$ cat config.mk
export PLATFORM = asap7
export DESIGN_NAME = keypad_scanner
export DESIGN_NICKNAME = d
export VERILOG_FILES = /design/src/rtl/keypad_scanner.sv
export SDC_FILE = /design/constraint.sdc
export NUM_CORES = 1
export LEC_CHECK = 0
export BUFFER_PORTS_ARGS = -buffer_cell BUFx2_ASAP7_75t_R
export CAP_MARGIN = 25
export CORE_ASPECT_RATIO = 1.5
export CORE_MARGIN = 2
export CORE_UTILIZATION = 54
export CORNER = TC
export DETAILED_ROUTE_END_ITERATION = 7
export PLACE_DENSITY = 0.73
export SYNTH_ARGS = -nofsm -noshare
export SYNTH_HDL_FRONTEND = slang
export SYNTH_SLANG_ARGS = --single-unit
export TNS_END_PERCENT = 10
$ cat constraint.sdc
# times in ps, capacitances in fF
create_clock -name clk -period 403 [get_ports clk]
set_input_delay 80.6 -clock clk [delete_from_list [all_inputs] [get_ports clk]]
set_output_delay 80.6 -clock clk [all_outputs]
set_load 1 [all_outputs]
$ cat src/rtl/keypad_scanner.sv
// keypad_scanner
// Scans a 4x4 active-low matrix keypad, synchronises and debounces the
// column returns, and presents the last accepted key as a sticky 4-bit code.
//
// Ports:
//   clk        in   system clock (single domain)
//   rst        in   synchronous, active-high reset
//   col[3:0]   in   raw keypad columns, pulled up, active-low, asynchronous
//   row[3:0]   out  registered row drive, active-low
//   key_data   out  code of the last accepted key (cleared only by reset)
//   key_valid  out  high while the accepted key is held
//   key_pulse  out  one-cycle strobe when a press is accepted
module keypad_scanner #(
    parameter int SCAN_DIV     = 50000,
    parameter int DEBOUNCE_CNT = 20
) (
    input  logic       clk,
    input  logic       rst,
    input  logic [3:0] col,
    output logic [3:0] row,
    output logic [3:0] key_data,
    output logic       key_valid,
    output logic       key_pulse
);

    localparam int DIV_W = (SCAN_DIV > 1) ? $clog2(SCAN_DIV) : 1;
    localparam int CNT_W = $clog2(DEBOUNCE_CNT + 1);
    localparam logic [DIV_W-1:0] DIV_LAST = DIV_W'(SCAN_DIV - 1);
    localparam logic [CNT_W-1:0] CNT_LAST = CNT_W'(DEBOUNCE_CNT - 1);

    typedef enum logic [1:0] {
        IDLE     = 2'd0,
        SCAN     = 2'd1,
        DEBOUNCE = 2'd2,
        HELD     = 2'd3
    } state_t;

    // Keypad legend: rows 0..2 are digits plus A/B/C, row 3 is *,0,#,D
    // with * and # encoded as E and F.
    function automatic logic [3:0] key_code(input logic [1:0] r, input logic [1:0] c);
        logic [3:0] code;
        case ({r, c})
            4'b00_00: code = 4'h1;
            4'b00_01: code = 4'h2;
            4'b00_10: code = 4'h3;
            4'b00_11: code = 4'hA;
            4'b01_00: code = 4'h4;
            4'b01_01: code = 4'h5;
            4'b01_10: code = 4'h6;
            4'b01_11: code = 4'hB;
            4'b10_00: code = 4'h7;
            4'b10_01: code = 4'h8;
            4'b10_10: code = 4'h9;
            4'b10_11: code = 4'hC;
            4'b11_00: code = 4'hE;
            4'b11_01: code = 4'h0;
            4'b11_10: code = 4'hF;
            4'b11_11: code = 4'hD;
            default:  code = 4'h0;
        endcase
        return code;
    endfunction

    // Index of the lowest column that is pulled low (lowest column wins).
    function automatic logic [1:0] lowest_low(input logic [3:0] c);
        logic [1:0] idx;
        if (!c[0]) begin
            idx = 2'd0;
        end else if (!c[1]) begin
            idx = 2'd1;
        end else if (!c[2]) begin
            idx = 2'd2;
        end else begin
            idx = 2'd3;
        end
        return idx;
    endfunction

    // Active-low drive pattern for a single selected row.
    function automatic logic [3:0] row_drive(input logic [1:0] r);
        logic [3:0] drv;
        case (r)
            2'd0:    drv = 4'b1110;
            2'd1:    drv = 4'b1101;
            2'd2:    drv = 4'b1011;
            2'd3:    drv = 4'b0111;
            default: drv = 4'b1111;
        endcase
        return drv;
    endfunction

    logic [3:0]       col_m_q, col_s_q;
    state_t           state_q, state_d;
    logic [1:0]       row_idx_q, row_idx_d;
    logic [1:0]       col_idx_q, col_idx_d;
    logic [DIV_W-1:0] div_q, div_d;
    logic [CNT_W-1:0] cnt_q, cnt_d;
    logic [3:0]       row_q, row_d;
    logic [3:0]       key_data_q, key_data_d;
    logic             key_valid_q, key_valid_d;
    logic             key_pulse_q, key_pulse_d;

    // Two-flop synchroniser for the asynchronous column inputs; idles at
    // "no key" so reset never looks like a press.
    always_ff @(posedge clk) begin
        if (rst) begin
            col_m_q <= 4'hF;
            col_s_q <= 4'hF;
        end else begin
            col_m_q <= col;
            col_s_q <= col_m_q;
        end
    end

    // Next-state, counter and output computation for the scan FSM.
    always_comb begin
        state_d     = state_q;
        row_idx_d   = row_idx_q;
        col_idx_d   = col_idx_q;
        div_d       = div_q;
        cnt_d       = cnt_q;
        key_data_d  = key_data_q;
        key_valid_d = key_valid_q;
        key_pulse_d = 1'b0;

        case (state_q)
            IDLE: begin
                // All rows driven low, so any key shows up on col_s.
                if (col_s_q != 4'hF) begin
                    state_d   = SCAN;
                    row_idx_d = 2'd0;
                    div_d     = '0;
                end else begin
                    div_d = '0;
                end
            end
            SCAN: begin
                // Sampling at the end of the row window leaves room for the
                // synchroniser to reflect this row's drive.
                if (div_q == DIV_LAST) begin
                    if (col_s_q != 4'hF) begin
                        col_idx_d = lowest_low(col_s_q);
                        cnt_d     = '0;
                        div_d     = '0;
                        state_d   = DEBOUNCE;
                    end else if (row_idx_q == 2'd3) begin
                        div_d   = '0;
                        state_d = IDLE;
                    end else begin
                        row_idx_d = row_idx_q + 2'd1;
                        div_d     = '0;
                    end
                end else begin
                    div_d = div_q + DIV_W'(1);
                end
            end
            DEBOUNCE: begin
                if (!col_s_q[col_idx_q]) begin
                    if (cnt_q == CNT_LAST) begin
                        state_d     = HELD;
                        cnt_d       = '0;
                        key_data_d  = key_code(row_idx_q, col_idx_q);
                        key_valid_d = 1'b1;
                        key_pulse_d = 1'b1;
                    end else begin
                        cnt_d = cnt_q + CNT_W'(1);
                    end
                end else begin
                    // Bounce: abandon this candidate and rescan from scratch.
                    cnt_d   = '0;
                    state_d = IDLE;
                end
            end
            HELD: begin
                if (col_s_q[col_idx_q]) begin
                    if (cnt_q == CNT_LAST) begin
                        cnt_d       = '0;
                        key_valid_d = 1'b0;
                        state_d     = IDLE;
                    end else begin
                        cnt_d = cnt_q + CNT_W'(1);
                    end
                end else begin
                    // Bounce on release only restarts the release count.
                    cnt_d = '0;
                end
            end
            default: begin
                state_d = IDLE;
            end
        endcase

        // Row drive is registered and follows the state being entered.
        case (state_d)
            IDLE:     row_d = 4'b0000;
            SCAN:     row_d = row_drive(row_idx_d);
            DEBOUNCE: row_d = row_drive(row_idx_d);
            HELD:     row_d = row_drive(row_idx_d);
            default:  row_d = 4'b0000;
        endcase
    end

    // State, counter and output registers.
    always_ff @(posedge clk) begin
        if (rst) begin
            state_q     <= IDLE;
            row_idx_q   <= 2'd0;
            col_idx_q   <= 2'd0;
            div_q       <= '0;
            cnt_q       <= '0;
            row_q       <= 4'b0000;
            key_data_q  <= 4'h0;
            key_valid_q <= 1'b0;
            key_pulse_q <= 1'b0;
        end else begin
            state_q     <= state_d;
            row_idx_q   <= row_idx_d;
            col_idx_q   <= col_idx_d;
            div_q       <= div_d;
            cnt_q       <= cnt_d;
            row_q       <= row_d;
            key_data_q  <= key_data_d;
            key_valid_q <= key_valid_d;
            key_pulse_q <= key_pulse_d;
        end
    end

    assign row       = row_q;
    assign key_data  = key_data_q;
    assign key_valid = key_valid_q;
    assign key_pulse = key_pulse_q;

endmodule
# Yosys cells after proc, flatten, opt, wreduce, memory -nomap -nowiden
# Memories as Yosys holds them, arrays and structs flattened. A register that Yosys moved wholly into a read port is not among the register bits.
# Cells that the tools add are included.
dict set report totals {
  output_inout_bits 10
  inputBits 6
  latch_bits 0
  elab_cells 83
  register_bits 41
  mem_bits_rw 0
  mem_bits_ro 64
  mem_count 1
}
dict set report classes {
  reduce_logical 12
  n_eq_ne 19
  muxes 35
  bitwise_logic 2
  add_sub_neg 3
  n_shift 0
  n_mul 0
  div_mod_pow 0
  order_cmp 1
}
# memory depth word_bits read_ports rd_clocked_by_memory_dff write_ports line_no
set memory_table {}
lappend memory_table {{(no name shown)} 16 4 1 1 0 42} ;# case ({r, c})
# operator count
set ops {}
lappend ops {{16-bit one-hot mux with 2 select lines} 1}
lappend ops {{2-bit two-way mux} 14}
lappend ops {{5-bit two-way mux} 5}
lappend ops {{16-bit by 1-bit adder with 16-bit output, second input constant} 1}
lappend ops {{16-bit equality test, second input constant} 1}
lappend ops {{16-bit two-way mux} 1}
lappend ops {{4-bit one-hot mux with 4 select lines} 1}
lappend ops {{5-bit one-hot mux with 3 select lines} 1}
lappend ops {{2-bit equality test, second input constant} 7}
lappend ops {{2-bit inequality test, second input constant} 6}
lappend ops {{3-bit AND reduction} 3}
lappend ops {{2-bit one-hot mux with 4 select lines} 1}
lappend ops {{4-bit one-hot mux with 2 select lines} 1}
lappend ops {{1-bit two-way mux} 7}
lappend ops {{2-bit by 1-bit equality test with 1-bit output, second input constant} 3}
lappend ops {{2-bit logical NOT} 3}
lappend ops {{3-bit OR reduction} 2}
lappend ops {{5-bit by 1-bit adder with 5-bit output, second input constant} 1}
lappend ops {{5-bit equality test, second input constant} 1}
lappend ops {{5-bit AND reduction} 1}
lappend ops {{4-bit inequality test, second input constant} 1}
lappend ops {{2-bit one-hot mux with 2 select lines} 1}
lappend ops {{2-bit nonzero test} 2}
lappend ops {{2-bit by 3-bit < comparator with 1-bit output, second input constant} 1}
lappend ops {{5 further kinds} 6}

# Logic depth before layout (Yosys ltp)
# Gate-level depths: netlist of run 1.
dict set report logic_depth {
  word_depth 8
  depth_mapped 7
  mapped_depth_nobuf 5
}

# Least setup slack after synthesis of run 1
# No wires, ideal clock.
dict set report synth_path {
  kind {register -> register}
  from {register div_q[0]}
  to {register row_q[0], in the netlist row[0]}
  setup_time_ps 18.4
  synth_period_minus_slack_ps 305.2
  setup_slack_ps 97.8
  t_arrival_ps 286.8
  stages_incl_launch_ff 7
  path_buffers 1
  required_time_ps 384.6
  path_cell_list {DFFHQNx1 > OR4x1 > OR5x1 > BUFx3 > OR4x1 > OAI21x1 > OA21x2}
}
dict set report synth_via {
  elab_chain_len 6
  word_cells_on_any_way 16
  cone_classes {eq/ne (7); mux (6); reduce/logical (3)}
}
# element line_no
set synth_rtl {}
lappend synth_rtl {{start: declaration} 96} ;# logic [DIV_W-1:0] div_q, div_d;
lappend synth_rtl {{start signal: assignment} 219} ;# div_q <= div_d;
lappend synth_rtl {{16-bit equality test *} 140} ;# if (div_q == DIV_LAST) begin
lappend synth_rtl {{2-bit two-way mux} 140}
lappend synth_rtl {{2-bit one-hot mux with 2 select lines / 2-bit one-hot mux with 4 select lines (equally long branches)} 126} ;# case (state_q)
lappend synth_rtl {{2-bit equality test (tied with other cells)} 82} ;# case (r)
lappend synth_rtl {{4-bit one-hot mux with 4 select lines / 3-bit OR reduction (equally long branches)} -}
lappend synth_rtl {{4-bit one-hot mux with 2 select lines *} 194} ;# case (state_d)
lappend synth_rtl {{end signal: assignment} 221} ;# row_q <= row_d;
lappend synth_rtl {{end: declaration} 98} ;# logic [3:0] row_q, row_d;
# Every way passes the cells marked *; elsewhere a longest branch is shown, timed or not.
# A chain may end at the register's enable or synchronous reset.

# Worst setup path in the final report of run 1
dict set report layout_path {
  from {register col_idx_q[1]}
  to {register key_data_q[2], in the netlist key_data[2]}
}
dict set report layout_via {
  elab_chain_len 4
}
# element line_no
set layout_rtl {}
lappend layout_rtl {{start: declaration} 95} ;# logic [1:0] col_idx_q, col_idx_d;
lappend layout_rtl {{start signal: assignment} 218} ;# col_idx_q <= col_idx_d;
lappend layout_rtl {{1-bit binary-select mux with 2-bit select} 158} ;# if (!col_s_q[col_idx_q]) begin
lappend layout_rtl {{1-bit two-way mux (implied by the code)} 158}
lappend layout_rtl {{1-bit inverter (no source line)} -}
lappend layout_rtl {{3-bit AND reduction (no source line)} -}
lappend layout_rtl {{end: declaration} 99} ;# logic [3:0] key_data_q, key_data_d;
# Several ways; a longest one is shown, not always the timed one. The select of a mux whose other input is x is not followed.

==> results of run 1 <==
[final timing paths]
check | startpoint | end | slack, ps | depth (start not counted)
max reg2reg | col_idx_q[1] | key_data[2] | 75 | 5
min | col[1] | col_m_q[1] | 40 | 2
min reg2reg | col_m_q[3] | col_s_q[3] | 44 | 1
max | col_idx_q[1] | key_data[2] | 75 | 5
[flip-flops by register name (all words and copies together), names as in the netlist]
| signal | cells |
|---|---|
| div_q | 16 |
| key_valid | 1 |
| state_q | 2 |
| cnt_q | 5 |
| key_data | 4 |
| col_s_q | 4 |
| col_idx_q | 2 |
| key_pulse | 1 |
| row | 4 |
| col_m_q | 4 |
| row_idx_q | 2 |
[placed cells by master, fill, tap and decap left out, types with 3 or more instances in the layout]
master / netlist / routed
DFFHQNx1: 45 / 45
INVx1: 30 / 30
OR3x1: 21 / 21
BUFx2: 20 / 21
NAND2x1: 19 / 19
OR4x1: 17 / 17
NOR2x1: 17 / 17
AO21x1: 15 / 15
OA21x2: 14 / 14
OR2x2: 11 / 11
OA211x2: 11 / 11
AND2x2: 10 / 10
AND3x1: 10 / 10
AND4x1: 8 / 8
AOI211x1: 8 / 8
OAI21x1: 8 / 8
BUFx3: 1 / 8
AOI21x1: 7 / 7
OR5x1: 5 / 5
XOR2x2: 4 / 4
AO32x1: 3 / 3
XNOR2x2: 3 / 3
[worst reg2reg max path, delay by kind of cell (launching register included)]
family | cells | stage delay (ps)
compound gates | 3 | 99
buf+inv | 1 | 50
flops | 1 | 84
simple gates | 1 | 85
[cells by family after synthesis]
| logic type | after synthesis | share of synthesized area |
|---|---|---|
| xor gates and xnor gates | 7 | 0.0295 |
| and+or+nand+nor | 121 | 0.296 |
| DFF | 45 | 0.345 |
| AOI/OAI and AO/OA | 78 | 0.254 |
| buffers and inverters | 51 | 0.0751 |
[power groups by stage]
stage                     registers (µW)  logic, µW  clock network, µW
after floorplan                      142       23.6                  0
after global placement               142       28.3                  0
after detailed placement             142       28.5                  0
after CTS                            136       28.5               78.1
after global routing                 136       29.9               81.8
final                                136       28.4               77.3
[metrics by stage]
stage | setup slack, ps | cell area [µm²]
after floorplan | 97.8 | 38.1
after global placement | 84.0 | 40.5
after detailed placement | 78.7 | 40.5
after CTS | 76.2 | 41.3
after global routing | 63.0 | 41.3
final | 74.9 | 41.3
[final cells by class]
class                   count  share of cell area
multi-input cells         206               0.534
inverters                  30              0.0318
well taps                  74              0.0522
repair buffers             23              0.0434
flip-flops and latches     45               0.318
clock buffers               8              0.0205
[layer usage]
| metal | track usage | up-vias | part of all wire |
|---|---|---|---|
| M1 | - | 1094 | - |
| M3 | 0.130 | 113 | 0.56 |
| M6 | 0 | 0 | 0 |
| M7 | 0 | - | 0 |
| M4 | 0.0129 | 18 | 0.062 |
| M5 | 0.0185 | 0 | 0.029 |
| M2 | 0.105 | 1472 | 0.34 |
==> results, run 1 <==
- The final instance count without filler cells is between 300 and 400.
- The first detailed-routing pass ran for 4 iterations.
- The via count of the first global-routing pass is between 2000 and 3000.
- STA classifies the critical path startpoint as a register.
- VDD sags by at most 1620 µV.
- The leakage power figure is between 0.03 and 0.04 µW.
- The core outline area is 67.4 µm².
- The combinational group share of total power is 0.117.
- Counting flops with an async set or reset pin after synthesis yields a share of 0.
- The die covers about 160 µm².
- The count of routing violations after the opening detailed-route iteration is 64.
- The final count of hold timing violations came to 0.
- The wire length after detailed routing is between 600 and 700 µm.
- Static timing analysis puts the maximum clock frequency at between 3000 and 4000 MHz.
- The HPWL after detailed placement is just over 500 µm.
- The design draws between 200 and 250 µW.
- By area the synthesized netlist is led by DFFHQNx1 34%, OR3x1 4.8%, OR4x1 4.6%.
- The final weighted congestion in routability-driven placement is ~0.56.
- The number of remaining DRC errors is 0.
- The count of endpoints failing setup in the final report is 0.
- The number of buffers and inverters on the critical path is 1.
- TritonCTS built the clock tree.
- The synthesis warning total is 1.
- The share of synthesized area in the top cell type comes to 0.345.
- Once layout is complete, the utilization of the core stands at 0.613.
- Hold timing on the final database bottoms out at a slack of ~40 ps.
- The post-synthesis register bit count is 45.
- The worst setup path is captured at a register.
- Of the total power, registers draw 0.563.
- The M3 layer wire length in the routed design is around 400 µm.
- The worst clock skew is about 6.5 ps.
- Dividing the final minimum period by the clock period gives 0.814.
- The flow ran to the end, and the final reports show no timing, DRC or antenna violations.
- The initial utilization of the core area, before any placement, comes to 0.564.
- The worst stage delay on the critical path is 85 ps.
- The area taken by flip-flops and latches is around 13 µm².
- The proportion of total power due to net switching is 0.249.
- In this run the horizontal extent of the chip is between 10 and 15 µm.
- The count of fill cells added during filler insertion is between 300 and 400.
- The count of nets left with antenna violations once routing finished came out at 0.
- The total grt overflow is 0.
- The total number of vias is about 2700.
- Gates resized during post-CTS repair numbered 0.
- In the global route stage, overall resource usage came out at 0.0557.
- The part of the Yosys area used for sequential elements is 0.345.
- The number of CTS-inserted buffers is 5.
- The switching power total is approximately 60 µW.
- The required time reported for the critical path endpoint is around 450 ps.
- Entering global routing, the biggest net connects 23 pins.
- The number of setup buffers added after CTS is 0.
- The synthesized netlist occupies a cell area of approximately 38 µm².
- The number of sinks handled by clock tree synthesis is 45.
- The vertical die dimension is 14.3 µm.
- After detailed routing, the average wire length per cell comes to between 1.5 and 2 µm.
- After clock tree synthesis, the clock-pin slew on the worst setup and hold paths is 41 ps.
- Traced cell by cell, the critical path runs through INVx1, AOI211x1, OR5x1, AO221x1, AOI21x1.
- The count of different cell masters after synthesis is 32.
- The number of nets in the synthesized netlist is ~300.
- The count of input and output buffers is 15.
- The count of pins over their slew limit is 0.
- A synthesized cell averages ~0.13 µm².
- The number of diodes is 0.
- The most used standard cell by instance count after synthesis is DFFHQNx1.
- The worst min-delay path category is in -> reg.
- The critical path is of the reg -> reg type.
- Clock tree synthesis selected as its root buffer the cell BUFx2.
- The number of maximum-capacitance violations is 0.
- The floorplan has 37 rows.
- From synthesis to final layout, the design area changed by 8.54%.
- The data arrival time at the worst-slack endpoint is roughly 370 ps.
- At the pin with the least slew margin, the transition time is 127 ps.
- Measured against its own limit, the worst slew margin works out to 0.604.
- The later pin in the worst-skew pair is clocked with a latency of 56 ps.
- 16 I/O pins were placed.
- Synthesis produced a netlist whose cell count is between 300 and 400.
- Wire segments on M4 add up to 43 µm in the final route.
- The cell with the largest stage delay on the worst path is OR5x1.
- Counting instances in the post-synthesis netlist gives the leading cell types as 45 x DFFHQNx1, 30 x INVx1, 21 x OR3x1, 20 x BUFx2, 19 x NAND2x1.
- The wire length of the first global-routing pass is 1170 µm.
- The detail-routed via count per cell is 6.99.
- Among all flip-flop cells after synthesis, the most frequent one is DFFHQNx1.
- The final setup TNS is 0 ps.
- After the last flow step, the layout net total stands at about 320.
- The H-tree was split into 2 levels.
- Subtracting the final worst setup slack from the clock period gives 328 ps.
- Setup repair after global routing left no endpoint under its margin.
- The internal power of the cells totals 182 µW.
- The share of final-layout standard cells stronger than drive strength 1 is 0.288.
- The cell family contributing the most delay on the critical path is compound AO/OA/AOI/OAI gates.
- The area occupied by multi-input gates is 22.1 µm².
- The count of hold-fix buffers inserted at cts is 0.
- The maximum fanout count along the critical path is 9.
- In this run the power density over the cells is ~5900 nW/µm².
- Of the total power, the clock network draws 0.320.
- The largest buffer count on any clock path is 2.
- The cell type contributing the most total cell area after synthesis is DFFHQNx1.
- After detailed routing, the wire length on M2 is between 200 and 250 µm.
- Once placement completed, the tool counted placed cells totaling between 300 and 400.
Note: power is estimated with default switching activity, not from simulation.
==> inputs of run 2 (changes only) <==
- PLACE_DENSITY: 0.73 -> 0.76
- clock period: 403 -> 280 ps (I/O delays scaled with it)
==> results, run 2 (synthesis results as in run 1) <==
- The flow ran to the end, but the final reports show violations.
- The checks that failed: setup timing.
- The count of hold-fix buffers inserted at cts is 0 (unchanged).
- The worst register-to-register path begins at div_q[2].
- The source-to-sink clock delay at the later pin of the worst-skew pair is 57 ps (about the same).
- The leakage power figure came to 0.0462 µW (+27%).
- The count of fill cells added during filler insertion is 395 (+10%).
- The first-pass iteration count of the detailed router is 3 (-1).
- The core outline area is 67.4 µm² (unchanged).
- The power density over cell area is 7240 nW/µm² (+23%).
- The horizontal extent of the die is 10.9 µm (unchanged).
- The TritonCTS clock tree is built.
- The number of sinks handled by clock tree synthesis is 45 (unchanged).
- The worst stage delay on the critical path is 60 ps (-25 ps).
- The proportion of power drawn by the clock network was 0.263 (-0.057).
- The endpoint identified for the worst register-to-register timing path is col_idx_q[1].
- The worst min-delay path category is in -> reg.
- The wire length of the first global-routing pass is 1210 µm (+3.3%).
- The depth of the worst register-to-register path was 7 (+2).
- The count of pins on the block boundary is 16 (unchanged).
- The total number of vias is 2903 (+7.6%).
- The number of nets in the final layout is 364 (+15%).
- The detail-routed via count per cell is 6.72 (-3.8%).
- The area taken by flip-flops and latches is 13.1 µm² (unchanged).
- The internal power came to 243 µW (+33%).
- The logic depth of the worst path, buffers included is 7 (+2).
- The final critical-path share of the clock period is 1.04 (+0.231).
- The count of input and output buffers was 15 (unchanged).
- The worst clock skew was 6.17 ps (-0.321 ps).
- The slowest stage of the critical path belongs to the cell DFFHQNx1.
- The final HPWL from detailed placement came to 570 µm (+11%).
- The switching power total is 86.5 µW (+44%).
- The achievable clock frequency is 3420 MHz (+12%).
- The cell class contributing the biggest share of worst-path delay is simple AND/OR/NAND/NOR gates.
- The clock slew seen by the registers of the worst setup and hold paths came to 38 ps (-3 ps).
- Traced cell by cell, the critical path runs through OR4x1, OR5x1, BUFx6f, OR4x1, BUFx3, NAND2x1, OA211x2.
- The maximum fanout count along the critical path was 6 (-3).
- The worst setup path is captured at a register.
- The launch point of the worst path is div_q[2].
- The critical path launch point type is a register.
- The proportion of total power due to net switching came to 0.263 (+0.0141).
- Leaving out fill and tap cells, the most frequent cells in the layout are 49 x BUFx3, 45 x DFFHQNx1, 30 x INVx1.
- The routed length per instance is 1.71 µm (-5.4%).
- The initial core utilization was 0.564 (unchanged).
- The final setup TNS came to -84.7 ps (-84.7 ps).
- The number of buffers and inverters on the critical path is 2 (+1).
- The total routing resource utilization after global routing is 0.0580 (+0.00225).
- The library cell used most frequently in the layout, excluding fill and tap cells, is BUFx3.
- The remaining max-slew budget at the tightest pin came to 0.773 (+0.169).
- The number of CTS-inserted buffers is 5 (unchanged).
- The register ranked first by flip-flop count is div_q.
- The count of routing violations after the opening detailed-route iteration was 49 (-23%).
- The number of rows in the core area is 37 (unchanged).
- The number of maximum-capacitance violations is 0 (unchanged).
- The minimum setup slack among reg-to-reg paths is -13 ps (-87 ps).
- The sequential share of power is 0.594 (+0.031).
- The path type of the worst setup path is reg -> reg.
- The root buffer cell is BUFx2.
- The wire length after detailed routing was 740 µm (+5.9%).
- The post-route worst setup slack is -12.5 ps (-87.4 ps).
- The area of the die is 155 µm² (unchanged).
- The time the worst path needs with I/O delays and setup came to 293 ps (-35.6 ps).
- The total grt overflow was 0 (unchanged).
- The maximum level of the CTS H-tree was 2 (unchanged).
- The combinational group share of total power came to 0.143 (+0.026).
- The area occupied by multi-input gates is 22.1 µm² (about the same).
- The number of flip-flops in the largest register is 16 (unchanged).
- The largest voltage drop on the vdd net is 2620 µV (+62%).
- The count of endpoints failing setup in the final report is 10 (+10).
- The via count of the first global-routing pass is 2740 (+5.6%).
- Following the worst setup path forward leads to its endpoint at col_idx_q[1].
- In this design, the critical path's most frequently occurring cell is OR4x1.
- The largest net degree at the start of global routing was 23 (unchanged).
- The required time reported for the critical path endpoint is 325 ps (-124 ps).
- The critical hold path startpoint is col[2].
- The slew at the pin with the worst max-slew slack is 72.5 ps (-54.1 ps).
- The share of final-layout standard cells stronger than drive strength 1 is 0.383 (+0.0942).
- The remaining number of nets flagged by the antenna check after routing is 0 (unchanged).
- The count of pins over their slew limit is 0 (unchanged).
- Setup repair after global routing could not meet its margin everywhere.
- The number of remaining DRC errors is 0 (unchanged).
- The largest buffer count on any clock path is 2 (unchanged).
- The layout overhead on the synthesized area is 19.5%.
- The data arrival time at the worst-slack endpoint is 338 ps (-36 ps).
- The vertical die dimension was 14.3 µm (unchanged).
- The final weighted congestion in routability-driven placement is 0.571 (+1.3%).
- The number of diodes is 0 (unchanged).
- The largest registers in the layout are div_q: 16 flops, cnt_q: 5 flops.
- The final count of hold timing violations is 0 (unchanged).
- The total power was 329 µW (+36%).
==> run 2: cell types whose count changed in the layout (fill, tap and decap cells not counted) <==
cell | before | now
OR5x2 | 0 | 1
BUFx6f | 0 | 6
BUFx10 | 2 | 0
BUFx4f | 0 | 1
BUFx3 | 8 | 49
OR5x1 | 5 | 4
==> run 2: repair_timing <==
| item | in CTS | in global routing |
|---|---|---|
| setup endpoints to repair | 20 | 19 |
| pin swaps | 8 | 4 |
| endpoints found under the hold margin | 0 | 0 |
| resized for setup | 1 | 1 |
| setup buffers | 4 | 1 |
==> run 2: per-stage QoR <==
step / instances / setup slack (ps) / cell area, µm² / hold WS (ps) / util
2_1_floorplan: 302 / -23.6 / 38.1 / 43.7 / -
3_3_place_gp: 420 / -24.8 / 44.4 / 44.3 / 0.658
3_5_place_dp: 420 / -30.6 / 44.4 / 44.9 / 0.658
4_1_cts: 431 / -14.3 / 45.3 / 14.9 / 0.672
5_1_grt: 432 / -20.8 / 45.5 / 10.8 / 0.675
6_report: 432 / -12.5 / 45.5 / 15.6 / 0.675
==> run 2: layout make-up <==
class / instances / area share
inverter: 30 / 0.0288
clock buffer: 7 / 0.0122
tap: 74 / 0.0474
multi-input combinational: 206 / 0.486
timing repair buffer: 70 / 0.137
sequential: 45 / 0.288
==> run 2: layer usage <==
layer | GRT usage | up-vias | routed length (µm)
M2 | 0.103 | 1589 | 253
M6 | 0 | 0 | 0
M1 | - | 1187 | -
M4 | 0.0157 | 17 | 42
M3 | 0.139 | 110 | 422
M7 | 0 | - | 0
M5 | 0.0182 | 0 | 21
==> run 2: worst min path at each step <==
stage | endpoint | slack, ps | cells after the start
3_3_place_gp | col_s_q[2] | 44 | 1
4_1_cts | col_m_q[2] | 15 | 2
5_1_grt | col_m_q[2] | 11 | 2
2_1_floorplan | col_s_q[2] | 44 | 1
3_5_place_dp | col_s_q[2] | 45 | 1
6_report | col_m_q[2] | 16 | 2
==> run 2: power by group through the flow <==
stage          Sequential [µW]  Clock (µW)  Combinational, µW
6_report                   195        86.7               47.2
5_1_grt                    196        92.4               49.0
4_1_cts                    195        86.8               46.3
3_5_place_dp               204           0               45.9
3_3_place_gp               204           0               45.6
2_1_floorplan              205           0               33.9
==> inputs of run 3 (changes only) <==
--- a/config.mk
+++ b/config.mk
@@ -14,4 +14,5 @@
 export DETAILED_ROUTE_END_ITERATION = 7
 export PLACE_DENSITY = 0.76
+export SETUP_SLACK_MARGIN = 15.0
 export SYNTH_ARGS = -nofsm -noshare
 export SYNTH_HDL_FRONTEND = slang
==> constraint.sdc (replaced) <==
# times in ps, capacitances in fF
create_clock -name clk -period 280 [get_ports clk]
set_input_delay 56 -clock clk [delete_from_list [all_inputs] [get_ports clk]]
set_output_delay 56 -clock clk [all_outputs]
set_load 0.5 [all_outputs]
==> results, run 3 (synthesis results as in run 1) <==
- The total non-filler cell area in the finished layout is 45.5 µm² (about the same).
- The share of final-layout standard cells stronger than drive strength 1 is 0.385 (+0.00279).
- The detail-routed via count per cell is 6.63 (-1.3%).
- The path type of the worst setup path is reg -> reg.
- The power density over cell area is 7230 nW/µm² (-0.15%).
- The utilization after layout is 0.675 (about the same).
- The via count of the first global-routing pass is 2740 (unchanged).
- The number of maximum-capacitance violations was 0 (unchanged).
- The wire length after detailed routing is 739 µm (-0.14%).
- The min-delay analysis places its worst path in the category in -> reg.
- The number of remaining DRC errors is 0 (unchanged).
- CTS placed an instance of BUFx2 at the clock tree root.
- The number of sinks handled by clock tree synthesis is 45 (unchanged).
- The count of routing violations after the opening detailed-route iteration is 58 (+18%).
- The post-route M2 wirelength was 256 µm (+1.2%).
- The largest net degree at the start of global routing is 23 (unchanged).
- The critical path launch point type is a register.
- The largest voltage drop on the vdd net is 2600 µV (-0.72%).
- The worst clock skew came to 5.72 ps (-0.453 ps).
- The launch point of the worst path is div_q[2].
- The last element of the critical path is col_idx_q[0].
- The number of nets in the final layout is 364 (unchanged).
- The largest registers in the layout are div_q: 16 flops, cnt_q: 5 flops.
- The area of the die was 155 µm² (unchanged).
- The first-pass iteration count of the detailed router is 3 (unchanged).
- The count of input and output buffers was 15 (unchanged).
- The horizontal extent of the die came to 10.9 µm (unchanged).
- The total routing resource utilization after global routing is 0.0580 (about the same).
- The final count of hold timing violations is 0 (unchanged).
- The number of diodes is 0 (unchanged).
- The hold slack was 16.0 ps (+0.360 ps).
- The required time reported for the critical path endpoint is 325 ps (about the same).
- The time the worst path needs with I/O delays and setup was 293 ps (+0.536 ps).
- The M3 layer wire length in the routed design is 421 µm (-0.24%).
- The number of buffers and inverters on the critical path was 2 (unchanged).
- The data arrival time at the worst-slack endpoint is 338 ps (about the same).
- The final reports fail on setup timing.
- The achievable clock frequency was 3410 MHz (-0.18%).
- The vertical die dimension is 14.3 µm (unchanged).
- The total number of vias came to 2866 (-1.3%).
- The number of CTS-inserted buffers is 5 (unchanged).
- The endpoint of the worst register-to-register path is col_idx_q[0].
- The capturing element type of the critical path is a register.
- The maximum level of the CTS H-tree is 2 (unchanged).
- The TritonCTS clock tree is built.
- The area after detailed placement is 44.4 µm² (unchanged).
- The remaining number of nets flagged by the antenna check after routing is 0 (unchanged).
- The count of pins on the block boundary was 16 (unchanged).
- The final HPWL from detailed placement is 570 µm (unchanged).
- The count of pins over their slew limit is 0 (unchanged).
- The count of hold-fix buffers inserted at cts is 0 (unchanged).
- The final setup TNS was -88.2 ps (-3.55 ps).
- The core outline area is 67.4 µm² (unchanged).
- The run finished, with violations left.
- The pre-CTS worst setup slack is -30.6 ps (unchanged).
- The worst stage delay on the critical path is 60 ps (about the same).
- The total grt overflow is 0 (unchanged).
- The wire length on M4 came to 38 µm (-9.5%).
- The post-route worst setup slack is -13.1 ps (-0.536 ps).
- The routed length per instance is 1.71 µm (-0.14%).
- The slew at the pin with the worst max-slew slack was 72.1 ps (-0.472 ps).
- The signal on the critical path passes through OR4x1, OR5x1, BUFx6f, OR4x1, BUFx3, NAND2x1, OA211x2.
- The register with the most flip-flops in the final layout is div_q.
- The cell class contributing the biggest share of worst-path delay is simple AND/OR/NAND/NOR gates.
- The final weighted congestion in routability-driven placement is 0.571 (unchanged).
- The minimum setup slack among reg-to-reg paths is -13 ps (about the same).
- The maximum fanout count along the critical path is 6 (unchanged).
- The wire length of the first global-routing pass is 1210 µm (about the same).
- The number of flip-flops in the largest register is 16 (unchanged).
- The final critical-path share of the clock period is 1.05 (+0.00191).
- Leaving out fill and tap cells, the most frequent cells in the layout are 49 x BUFx3, 45 x DFFHQNx1, 29 x INVx1.
- The clock slew seen by the registers of the worst setup and hold paths is 38 ps (about the same).
- The largest buffer count on any clock path is 2 (unchanged).
- The number of rows in the core area came to 37 (unchanged).
- The critical path's most frequent cell is OR4x1.
- The logic depth of the worst path, buffers included is 7 (unchanged).
- The remaining max-slew budget at the tightest pin came to 0.775 (+0.00148).
- The layout overhead on the synthesized area was 19.6% (about the same).
- The leakage power figure is 0.0462 µW (+0.11%).
- The source-to-sink clock delay at the later pin of the worst-skew pair was 57 ps (about the same).
- The initial core utilization is 0.564 (unchanged).
- The slowest stage of the critical path is the DFFHQNx1 cell.
- The count of endpoints failing setup in the final report is 10 (unchanged).
- Setup repair after global routing could not meet its margin everywhere.
- The depth of the worst register-to-register path came to 7 (unchanged).
- The worst register-to-register path begins at div_q[2].
- The library cell used most frequently in the layout, excluding fill and tap cells, is BUFx3.
## run 3: worst min path at each step
stage / startpoint / to / slack [ps] / cells after the start
after floorplan: col_m_q[2] / col_s_q[2] / 44 / 1
after global placement: col_m_q[2] / col_s_q[2] / 44 / 1
after detailed placement: col_m_q[2] / col_s_q[2] / 45 / 1
after CTS: col[2] / col_m_q[2] / 15 / 2
after global routing: col[2] / col_m_q[2] / 11 / 2
final: col[2] / col_m_q[2] / 16 / 2
## run 3: where the power goes
| part | leakage [µW] | internal (µW) | switching (µW) | total, µW |
|---|---|---|---|---|
| combinational | 0.0358 | 21.0 | 25.7 | 46.8 |
| sequential | 0.00990 | 193 | 1.94 | 195 |
| clock | 0.000546 | 28.2 | 58.4 | 86.6 |
## run 3: final cells by class
type                            count  area (µm²)
Tap cell                           74        2.16
Clock buffer                        7       0.554
Fill cell                         396        21.9
Inverter                           30        1.33
Timing Repair Buffer               70        6.25
Sequential cell                    45        13.1
Multi-Input combinational cell    206        22.1
## run 3: what timing repair did
action                                 4_1_cts  5_1_grt
setup endpoints to repair                   28       27
setup buffers                                4        1
endpoints found under the hold margin        0        0
pin swaps                                   17       14
gates resized for setup                      2        1
cloned                                       0        0
## run 3: routing by layer
layer	up-vias	global-route usage	part of all wire
M2	1554	0.103	0.35
M6	0	0	0
M3	108	0.139	0.57
M4	17	0.0157	0.051
M5	0	0.0182	0.028
M1	1187	-	-
M7	-	0	0
## run 3: stage by stage
step	power, µW	instances
2_1_floorplan	239	302
3_3_place_gp	249	420
3_5_place_dp	250	420
4_1_cts	329	431
5_1_grt	336	432
6_report	329	432
## run 3: worst reg2reg max path, stage delays in order (launching register included)
cell,delay [ps]
DFFHQNx1,60
OR4x1,45
OR5x1,51
BUFx6f,25
OR4x1,40
BUFx3,25
NAND2x1,10
OA211x2,27
